===== config.mk =====
export PLATFORM = asap7
export DESIGN_NAME = pe_tile_engine
export DESIGN_NICKNAME = d
export VERILOG_FILES = /design/src/rtl/pe_tile_pkg.sv /design/src/rtl/pe_tile_engine_mac_cell.sv /design/src/rtl/pe_tile_engine.sv
export SDC_FILE = /design/constraint.sdc
export NUM_CORES = 2
export LEC_CHECK = 0
export BUFFER_PORTS_ARGS = -buffer_cell BUFx2_ASAP7_75t_R
export CORE_MARGIN = 2
export CORE_UTILIZATION = 33
export CORNER = WC
export CTS_CLUSTER_SIZE = 10
export DETAILED_ROUTE_END_ITERATION = 8
export PLACE_DENSITY_LB_ADDON = 0.1
export SLEW_MARGIN = 20
export SYNTH_ARGS = -nofsm -noshare
export SYNTH_HDL_FRONTEND = slang
export SYNTH_SLANG_ARGS = --single-unit

===== constraint.sdc =====
# times in ps, capacitances in fF
create_clock -name clk -period 1860 [get_ports clk]
set_input_delay 279 -clock clk [delete_from_list [all_inputs] [get_ports clk]]
set_output_delay 279 -clock clk [all_outputs]
set_load 1 [all_outputs]

===== src/rtl/pe_tile_pkg.sv =====
// Shared types and helpers for the PE tile engine.
//   state_e : engine FSM states (IDLE, ACCUM, DRAIN)
//   row_w   : out_row width helper, clog2(rows) with a minimum of 1
//   sext    : sign-extends the low from_w bits of a value to EXT_MAX_W bits
package pe_tile_pkg;

    typedef enum logic [1:0] {
        IDLE  = 2'd0,
        ACCUM = 2'd1,
        DRAIN = 2'd2
    } state_e;

    localparam int unsigned EXT_MAX_W = 64;

    function automatic int unsigned row_w(input int unsigned rows);
        return (rows > 1) ? $clog2(rows) : 1;
    endfunction

    // Shift the sign bit to the top, then arithmetic-shift back down.
    function automatic logic [EXT_MAX_W-1:0] sext(input logic [EXT_MAX_W-1:0] val,
                                                  input int unsigned          from_w);
        int unsigned sh;
        sh = EXT_MAX_W - from_w;
        return EXT_MAX_W'($signed(val << sh) >>> sh);
    endfunction

endpackage


===== src/rtl/pe_tile_engine_mac_cell.sv =====
// pe_mac_cell: one processing element of the tile.
//   clk, rst (async active-low) : clock / reset
//   clr                         : synchronous accumulator clear (wins over en)
//   en                          : accumulate a*b this cycle
//   a, b                        : signed operands
//   acc                         : signed accumulator, wraps modulo 2^ACC_WIDTH
module pe_mac_cell
    import pe_tile_pkg::*;
#(
    parameter int unsigned DATA_WIDTH = 8,
    parameter int unsigned ACC_WIDTH  = 24
) (
    input  logic                         clk,
    input  logic                         rst,
    input  logic                         clr,
    input  logic                         en,
    input  logic signed [DATA_WIDTH-1:0] a,
    input  logic signed [DATA_WIDTH-1:0] b,
    output logic signed [ACC_WIDTH-1:0]  acc
);

    localparam int unsigned PROD_W = 2 * DATA_WIDTH;

    logic signed [PROD_W-1:0]    prod;
    logic signed [ACC_WIDTH-1:0] ext;

    // Full-width signed product, sign-extended into the accumulator width.
    always_comb begin
        prod = PROD_W'(a) * PROD_W'(b);
        ext  = ACC_WIDTH'(sext(EXT_MAX_W'(prod), PROD_W));
    end

    always_ff @(posedge clk or negedge rst) begin
        if (!rst) begin
            acc <= '0;
        end else if (clr) begin
            acc <= '0;
        end else if (en) begin
            acc <= acc + ext;
        end
    end

endmodule


===== src/rtl/pe_tile_engine.sv =====
// pe_tile_engine: self-sequencing output-stationary ROWS x COLS matmul tile.
//   clk, rst (async active-low)
//   start, cfg_k          : job start (honoured in IDLE) and beat count
//   busy, done            : not-idle flag, one-cycle completion pulse
//   in_valid, in_ready    : beat handshake; act_in lane r = A[r][k], wt_in lane c = B[k][c]
//   out_valid, out_ready  : result-row handshake
//   out_data, out_row     : C[out_row][c] on lane c, and the row index
// Build option: define PE_TILE_RELU_EN to clamp negative output lanes to zero.
module pe_tile_engine
    import pe_tile_pkg::*;
#(
    parameter int unsigned ROWS       = 4,
    parameter int unsigned COLS       = 4,
    parameter int unsigned DATA_WIDTH = 8,
    parameter int unsigned ACC_WIDTH  = 24,
    parameter int unsigned K_WIDTH    = 8
) (
    input  logic                          clk,
    input  logic                          rst,
    input  logic                          start,
    input  logic [K_WIDTH-1:0]            cfg_k,
    output logic                          busy,
    output logic                          done,
    input  logic                          in_valid,
    output logic                          in_ready,
    input  logic [ROWS*DATA_WIDTH-1:0]    act_in,
    input  logic [COLS*DATA_WIDTH-1:0]    wt_in,
    output logic                          out_valid,
    input  logic                          out_ready,
    output logic [COLS*ACC_WIDTH-1:0]     out_data,
    output logic [row_w(ROWS)-1:0]        out_row
);

    localparam int unsigned       ROW_W    = row_w(ROWS);
    localparam logic [ROW_W-1:0]  LAST_ROW = ROW_W'(ROWS - 1);

    state_e               state, state_nx;
    logic [K_WIDTH-1:0]   k_cnt, k_cnt_nx;
    logic [ROW_W-1:0]     row_nx;
    logic                 busy_nx, done_nx, in_ready_nx, out_valid_nx;
    logic                 clr_c, beat_c, row_hs_c;

    logic signed [ACC_WIDTH-1:0] acc [ROWS][COLS];

    // Next-state, counters and registered flag values.
    always_comb begin
        state_nx = state;
        k_cnt_nx = k_cnt;
        row_nx   = out_row;
        done_nx  = 1'b0;
        clr_c    = 1'b0;
        beat_c   = in_valid & in_ready;
        row_hs_c = out_valid & out_ready;

        case (state)
            IDLE: begin
                if (start) begin
                    clr_c    = 1'b1;
                    k_cnt_nx = cfg_k;
                    row_nx   = '0;
                    state_nx = (cfg_k == '0) ? DRAIN : ACCUM;
                end
            end
            ACCUM: begin
                if (beat_c) begin
                    k_cnt_nx = k_cnt - K_WIDTH'(1);
                    if (k_cnt == K_WIDTH'(1)) begin
                        state_nx = DRAIN;
                    end
                end
            end
            DRAIN: begin
                if (row_hs_c) begin
                    if (out_row == LAST_ROW) begin
                        row_nx   = '0;
                        state_nx = IDLE;
                        done_nx  = 1'b1;
                    end else begin
                        row_nx = out_row + ROW_W'(1);
                    end
                end
            end
            default: state_nx = IDLE;
        endcase

        busy_nx      = (state_nx != IDLE);
        in_ready_nx  = (state_nx == ACCUM);
        out_valid_nx = (state_nx == DRAIN);
    end

    always_ff @(posedge clk or negedge rst) begin
        if (!rst) begin
            state     <= IDLE;
            k_cnt     <= '0;
            out_row   <= '0;
            busy      <= 1'b0;
            done      <= 1'b0;
            in_ready  <= 1'b0;
            out_valid <= 1'b0;
        end else begin
            state     <= state_nx;
            k_cnt     <= k_cnt_nx;
            out_row   <= row_nx;
            busy      <= busy_nx;
            done      <= done_nx;
            in_ready  <= in_ready_nx;
            out_valid <= out_valid_nx;
        end
    end

    // PE grid: every PE sees its row's activation and its column's weight.
    for (genvar r = 0; r < ROWS; r++) begin : g_row
        for (genvar c = 0; c < COLS; c++) begin : g_col
            pe_mac_cell #(
                .DATA_WIDTH (DATA_WIDTH),
                .ACC_WIDTH  (ACC_WIDTH)
            ) u_pe (
                .clk (clk),
                .rst (rst),
                .clr (clr_c),
                .en  (beat_c),
                .a   (act_in[r*DATA_WIDTH +: DATA_WIDTH]),
                .b   (wt_in[c*DATA_WIDTH +: DATA_WIDTH]),
                .acc (acc[r][c])
            );
        end
    end

    // Row select from the frozen accumulators; zero whenever no row is presented.
    always_comb begin
        logic signed [ACC_WIDTH-1:0] lane;
        out_data = '0;
        for (int c = 0; c < COLS; c++) begin
            lane = acc[out_row][c];
`ifdef PE_TILE_RELU_EN
            if (lane[ACC_WIDTH-1]) begin
                lane = '0;
            end
`endif
            if (out_valid) begin
                out_data[c*ACC_WIDTH +: ACC_WIDTH] = lane;
            end
        end
    end

endmodule


==> tab_implementation.tex <==
\begin{tabular}{lr}
\hline
Metric & Value \\
\hline
\multicolumn{2}{l}{\textbf{Finish}} \\
\quad Final Core Density & 0.345 \\
\quad Layout area overhead & 3.80\% \\
\quad Highest-count cells in the layout ignoring fill and taps & INVx1 (1610), FAx1 (1104), XNOR2x2 (1071), NAND2x1 (985), AND2x2 (828) \\
\quad Post-layout instance area & 1330 um2 \\
\quad Layout Nets & 12126 \\
\quad Commonest non-fill, non-tap cell in the layout & INVx1 \\
\quad Fraction of layout instances using a drive strength above 1 & 0.376 \\
\quad Antenna Cells & 0 \\
\multicolumn{2}{l}{\textbf{Critical path}} \\
\quad Delay of the slowest critical-path stage & 192 ps \\
\quad Number of buffer and inverter instances along the worst setup path & 5 \\
\quad Worst reg2reg endpoint & g\_row[0].g\_col[1].u\_pe.acc[21]\$\_DFFE\_PN0P\_ \\
\quad CP cell instances & BUFx2 > INVx1 > AND2x2 > FAx1 > INVx1 > FAx1 > INVx1 > FAx1 > INVx1 > FAx1 > FAx1 > OR3x1 > AOI21x1 > OA22x2 > AO32x1 > AO32x1 > AO32x1 > AO32x1 > AOI211x1 > OR3x1 > XOR2x2 > OAI22x1 \\
\quad Highest fanout seen on the critical path & 11 \\
\quad Cell repeated most along the worst path & FAx1 \\
\quad Element type at the critical path start & primary input \\
\quad Cell class contributing the biggest share of worst-path delay & adder cells \\
\quad Classification of the worst setup path & in -> reg \\
\quad Number of cell instances on the worst register-to-register path & 18 \\
\quad Startpoint of the worst-slack reg-to-reg timing path & g\_row[0].g\_col[1].u\_pe.acc[6]\$\_DFFE\_PN0P\_ \\
\quad FF-to-FF setup slack & 536 ps \\
\quad Worst path required time & 1947 ps \\
\quad Crit-path slowest cell & FAx1 \\
\quad Element type at the critical path end & flip-flop \\
\quad Worst endpoint data arrival time & 1665 ps \\
\multicolumn{2}{l}{\textbf{Route}} \\
\quad Via count of the routed design & 96503 \\
\quad Remaining routing DRC violations & 0 \\
\quad Detailed-route vias per instance & 8.29 \\
\quad Length of the first detailed-routing pass in iterations & 4 \\
\quad Detailed Route WL & 40400 um \\
\quad DR WL/cell & 3.47 um \\
\quad Count of antenna-violating nets left after detailed routing & 0 \\
\quad M3 Routed Length & 19700 um \\
\quad Sum of routed wire segments on M2 & 15900 um \\
\quad DRT iter0 DRCs & 1839 \\
\quad Uppermost signal routing layer after detailed routing & M6 \\
\quad Routed length on M4 & 3890 um \\
\multicolumn{2}{l}{\textbf{STA}} \\
\quad Worst-case clock skew & 15.3 ps \\
\quad Fmax achieved & 0.634 GHz \\
\quad Final setup violation count & 0 \\
\quad Setup total negative slack & 0 ps \\
\quad Tightest slew margin relative to the limit & 0.210 \\
\quad Final-report hold violation count & 0 \\
\quad Shortest period the worst path allows & 1578 ps \\
\quad Slew at the pin closest to its max-slew limit & 253 ps \\
\quad Count of pins over their slew limit & 0 \\
\quad RSZ-0062 raised after global routing & no \\
\quad Fin crit share & 0.848 \\
\multicolumn{2}{l}{\textbf{Clock network}} \\
\quad Source-to-sink clock delay at the later pin of the worst-skew pair & 136 ps \\
\quad Worst-case clock buffer depth & 3 \\
\quad Root buf cell & BUFx16f \\
\quad Post-CTS Repair Setup Buffers & 0 \\
\quad Clock Sink Count & 398 \\
\quad Maximum level of the CTS H-tree & 2 \\
\quad Register clock-pin slew on the reported worst setup and hold paths & 18 ps \\
\quad Resize count post-CTS & 0 \\
\quad CTS tree & done \\
\quad Hold buffer count at cts & 0 \\
\quad Number of clock buffers inserted by TritonCTS & 45 \\
\multicolumn{2}{l}{\textbf{Logic synthesis}} \\
\quad Seq cells post-synth & 398 \\
\quad Post-synth design cell area & 1290 um2 \\
\quad Total number of yosys warnings & 1 \\
\quad Async S/R FF share, synth & 1.00 \\
\quad Post-synth top flop & DFFASRHQNx1 \\
\quad Syn Inst Count & 10715 \\
\quad Count of unique library cells instantiated by Yosys & 46 \\
\quad Average cell area after synthesis & 0.120 um2 \\
\quad Fraction of the yosys area taken by sequential cells & 0.117 \\
\multicolumn{2}{l}{\textbf{Floorplan}} \\
\quad Chip Width & 66.4 um \\
\quad Floorplan die height & 66.4 um \\
\quad Starting Density & 0.332 \\
\quad Core ar. & 3870 um2 \\
\quad Placement row count & 230 \\
\quad Full die area & 4410 um2 \\
\quad Top-level port count & 179 \\
\multicolumn{2}{l}{\textbf{Placement}} \\
\quad Placed cell area & 1310 um2 \\
\quad Half-perimeter wire length after detailed placement & 31300 um \\
\quad Weighted congestion reported at the end of routability-driven placement & 0.595 \\
\quad Quantity of I/O buffers inserted on ports & 178 \\
\multicolumn{2}{l}{\textbf{Run}} \\
\quad Maximum Capacitance Violations & 0 \\
\multicolumn{2}{l}{\textbf{Status}} \\
\quad Result of the run & finished, final reports clean \\
\multicolumn{2}{l}{\textbf{Global routing}} \\
\quad Pin count of the biggest net entering global routing & 64 \\
\quad Global-route wire length before repair & 57200 um \\
\quad All-layer global routing usage & 0.107 \\
\quad Total global routing overflow & 0 \\
\quad Vias in the first global route & 86170 \\
\multicolumn{2}{l}{\textbf{Min path}} \\
\quad Count of cells along the worst hold path & 1 \\
\quad Worst hold-check path type & reg -> reg \\
\quad Hold\_sp & g\_row[3].g\_col[2].u\_pe.acc[22]\$\_DFFE\_PN0P\_ \\
\quad Capture endpoint of the worst hold path & g\_row[3].g\_col[2].u\_pe.acc[22]\$\_DFFE\_PN0P\_ \\
\hline
\end{tabular}
## routing by layer
layer | up-vias | global-route usage
M7 | - | 0
M6 | 0 | 0
M5 | 8 | 0.0147
M4 | 329 | 0.0302
M3 | 5233 | 0.218
M2 | 58876 | 0.255
M1 | 32057 | -
## worst max-delay path by stage
stage | start | end | slack, ps | cells after the start
final | act_in[0] | g_row[0].g_col[1].u_pe.acc[21]$_DFFE_PN0P_ | 282 | 22
after floorplan | act_in[7] | g_row[0].g_col[3].u_pe.acc[22]$_DFFE_PN0P_ | 92 | 29
after CTS | act_in[2] | g_row[0].g_col[1].u_pe.acc[21]$_DFFE_PN0P_ | 308 | 21
after global routing | wt_in[4] | g_row[2].g_col[0].u_pe.acc[23]$_DFFE_PN0P_ | 240 | 18
after detailed placement | act_in[2] | g_row[0].g_col[1].u_pe.acc[21]$_DFFE_PN0P_ | 151 | 21
after global placement | act_in[2] | g_row[0].g_col[1].u_pe.acc[21]$_DFFE_PN0P_ | 152 | 21
## through the flow
| stage | worst slack [ps] | cells | hold slack, ps |
|---|---|---|---|
| detailed placement | 151 | 11541 | 86.1 |
| CTS | 308 | 11590 | 86.6 |
| global route | 240 | 11639 | 88.0 |
| global placement | 152 | 11491 | 86.9 |
| finish | 282 | 11639 | 84.9 |
| floorplan | 91.8 | 11112 | 79.7 |
## layout make-up
cell class | count | area, um2
tie | 398 | 17.4
sequential | 398 | 151
timing repair buffer | 536 | 45.9
clock inverter | 1 | 0.379
multi-input combinational | 7949 | 1010
inverter | 1617 | 70.9
fill | 19062 | 2540
clock buffer | 48 | 20.1
tap | 692 | 20.2
## registers in the layout, summed over array words and instances, names as in the netlist
| signal | flops |
|---|---|
| g_row.g_col.u_pe.acc | 384 |
| k_cnt | 8 |
| out_row | 2 |
| busy | 1 |
| done | 1 |
| out_valid | 1 |
| state | 1 |
## logic make-up after synthesis
group                    share of synthesized area
AND/OR/NAND/NOR                              0.217
buffers and inverters                       0.0981
AO/OA/AOI/OAI                                0.189
XOR/XNOR                                     0.185
adder cells (fa/ha/maj)                      0.194
flip-flops                                   0.117
other                                    0.0000340
## Yosys cell counts (17+ instances only)
cell type | count | area share
NAND2x1 | 985 | 0.067
AOI211x1 | 32 | 0.0044
OA31x2 | 25 | 0.0043
OA211x2 | 333 | 0.030
NOR3x1 | 28 | 0.0035
OA22x2 | 23 | 0.0026
OR4x1 | 70 | 0.0056
AND2x2 | 828 | 0.056
AND3x1 | 184 | 0.013
BUFx3 | 19 | 0.0013
AOI22x1 | 18 | 0.0020
NAND3x1 | 31 | 0.0039
OA21x2 | 389 | 0.031
OAI22x1 | 108 | 0.012
XOR2x2 | 396 | 0.049
NOR2x1 | 302 | 0.021
AO211x2 | 25 | 0.0045
MAJx2 | 180 | 0.018
AO31x2 | 17 | 0.0031
AO221x1 | 28 | 0.0032
BUFx2 | 725 | 0.041
OAI21x1 | 333 | 0.030
OR3x1 | 314 | 0.021
OR2x2 | 221 | 0.015
DFFASRHQNx1 | 398 | 0.12
INVx1 | 1617 | 0.055
FAx1 | 1104 | 0.18
AOI21x1 | 132 | 0.012
XNOR2x2 | 1071 | 0.13
AO21x1 | 356 | 0.024
OR5x1 | 25 | 0.0023
AND4x1 | 101 | 0.0080
AO32x1 | 228 | 0.021
AO22x1 | 21 | 0.0021
Power is not shown: default switching activity piles up to over one toggle a cycle in this logic, so the estimate is an artifact.
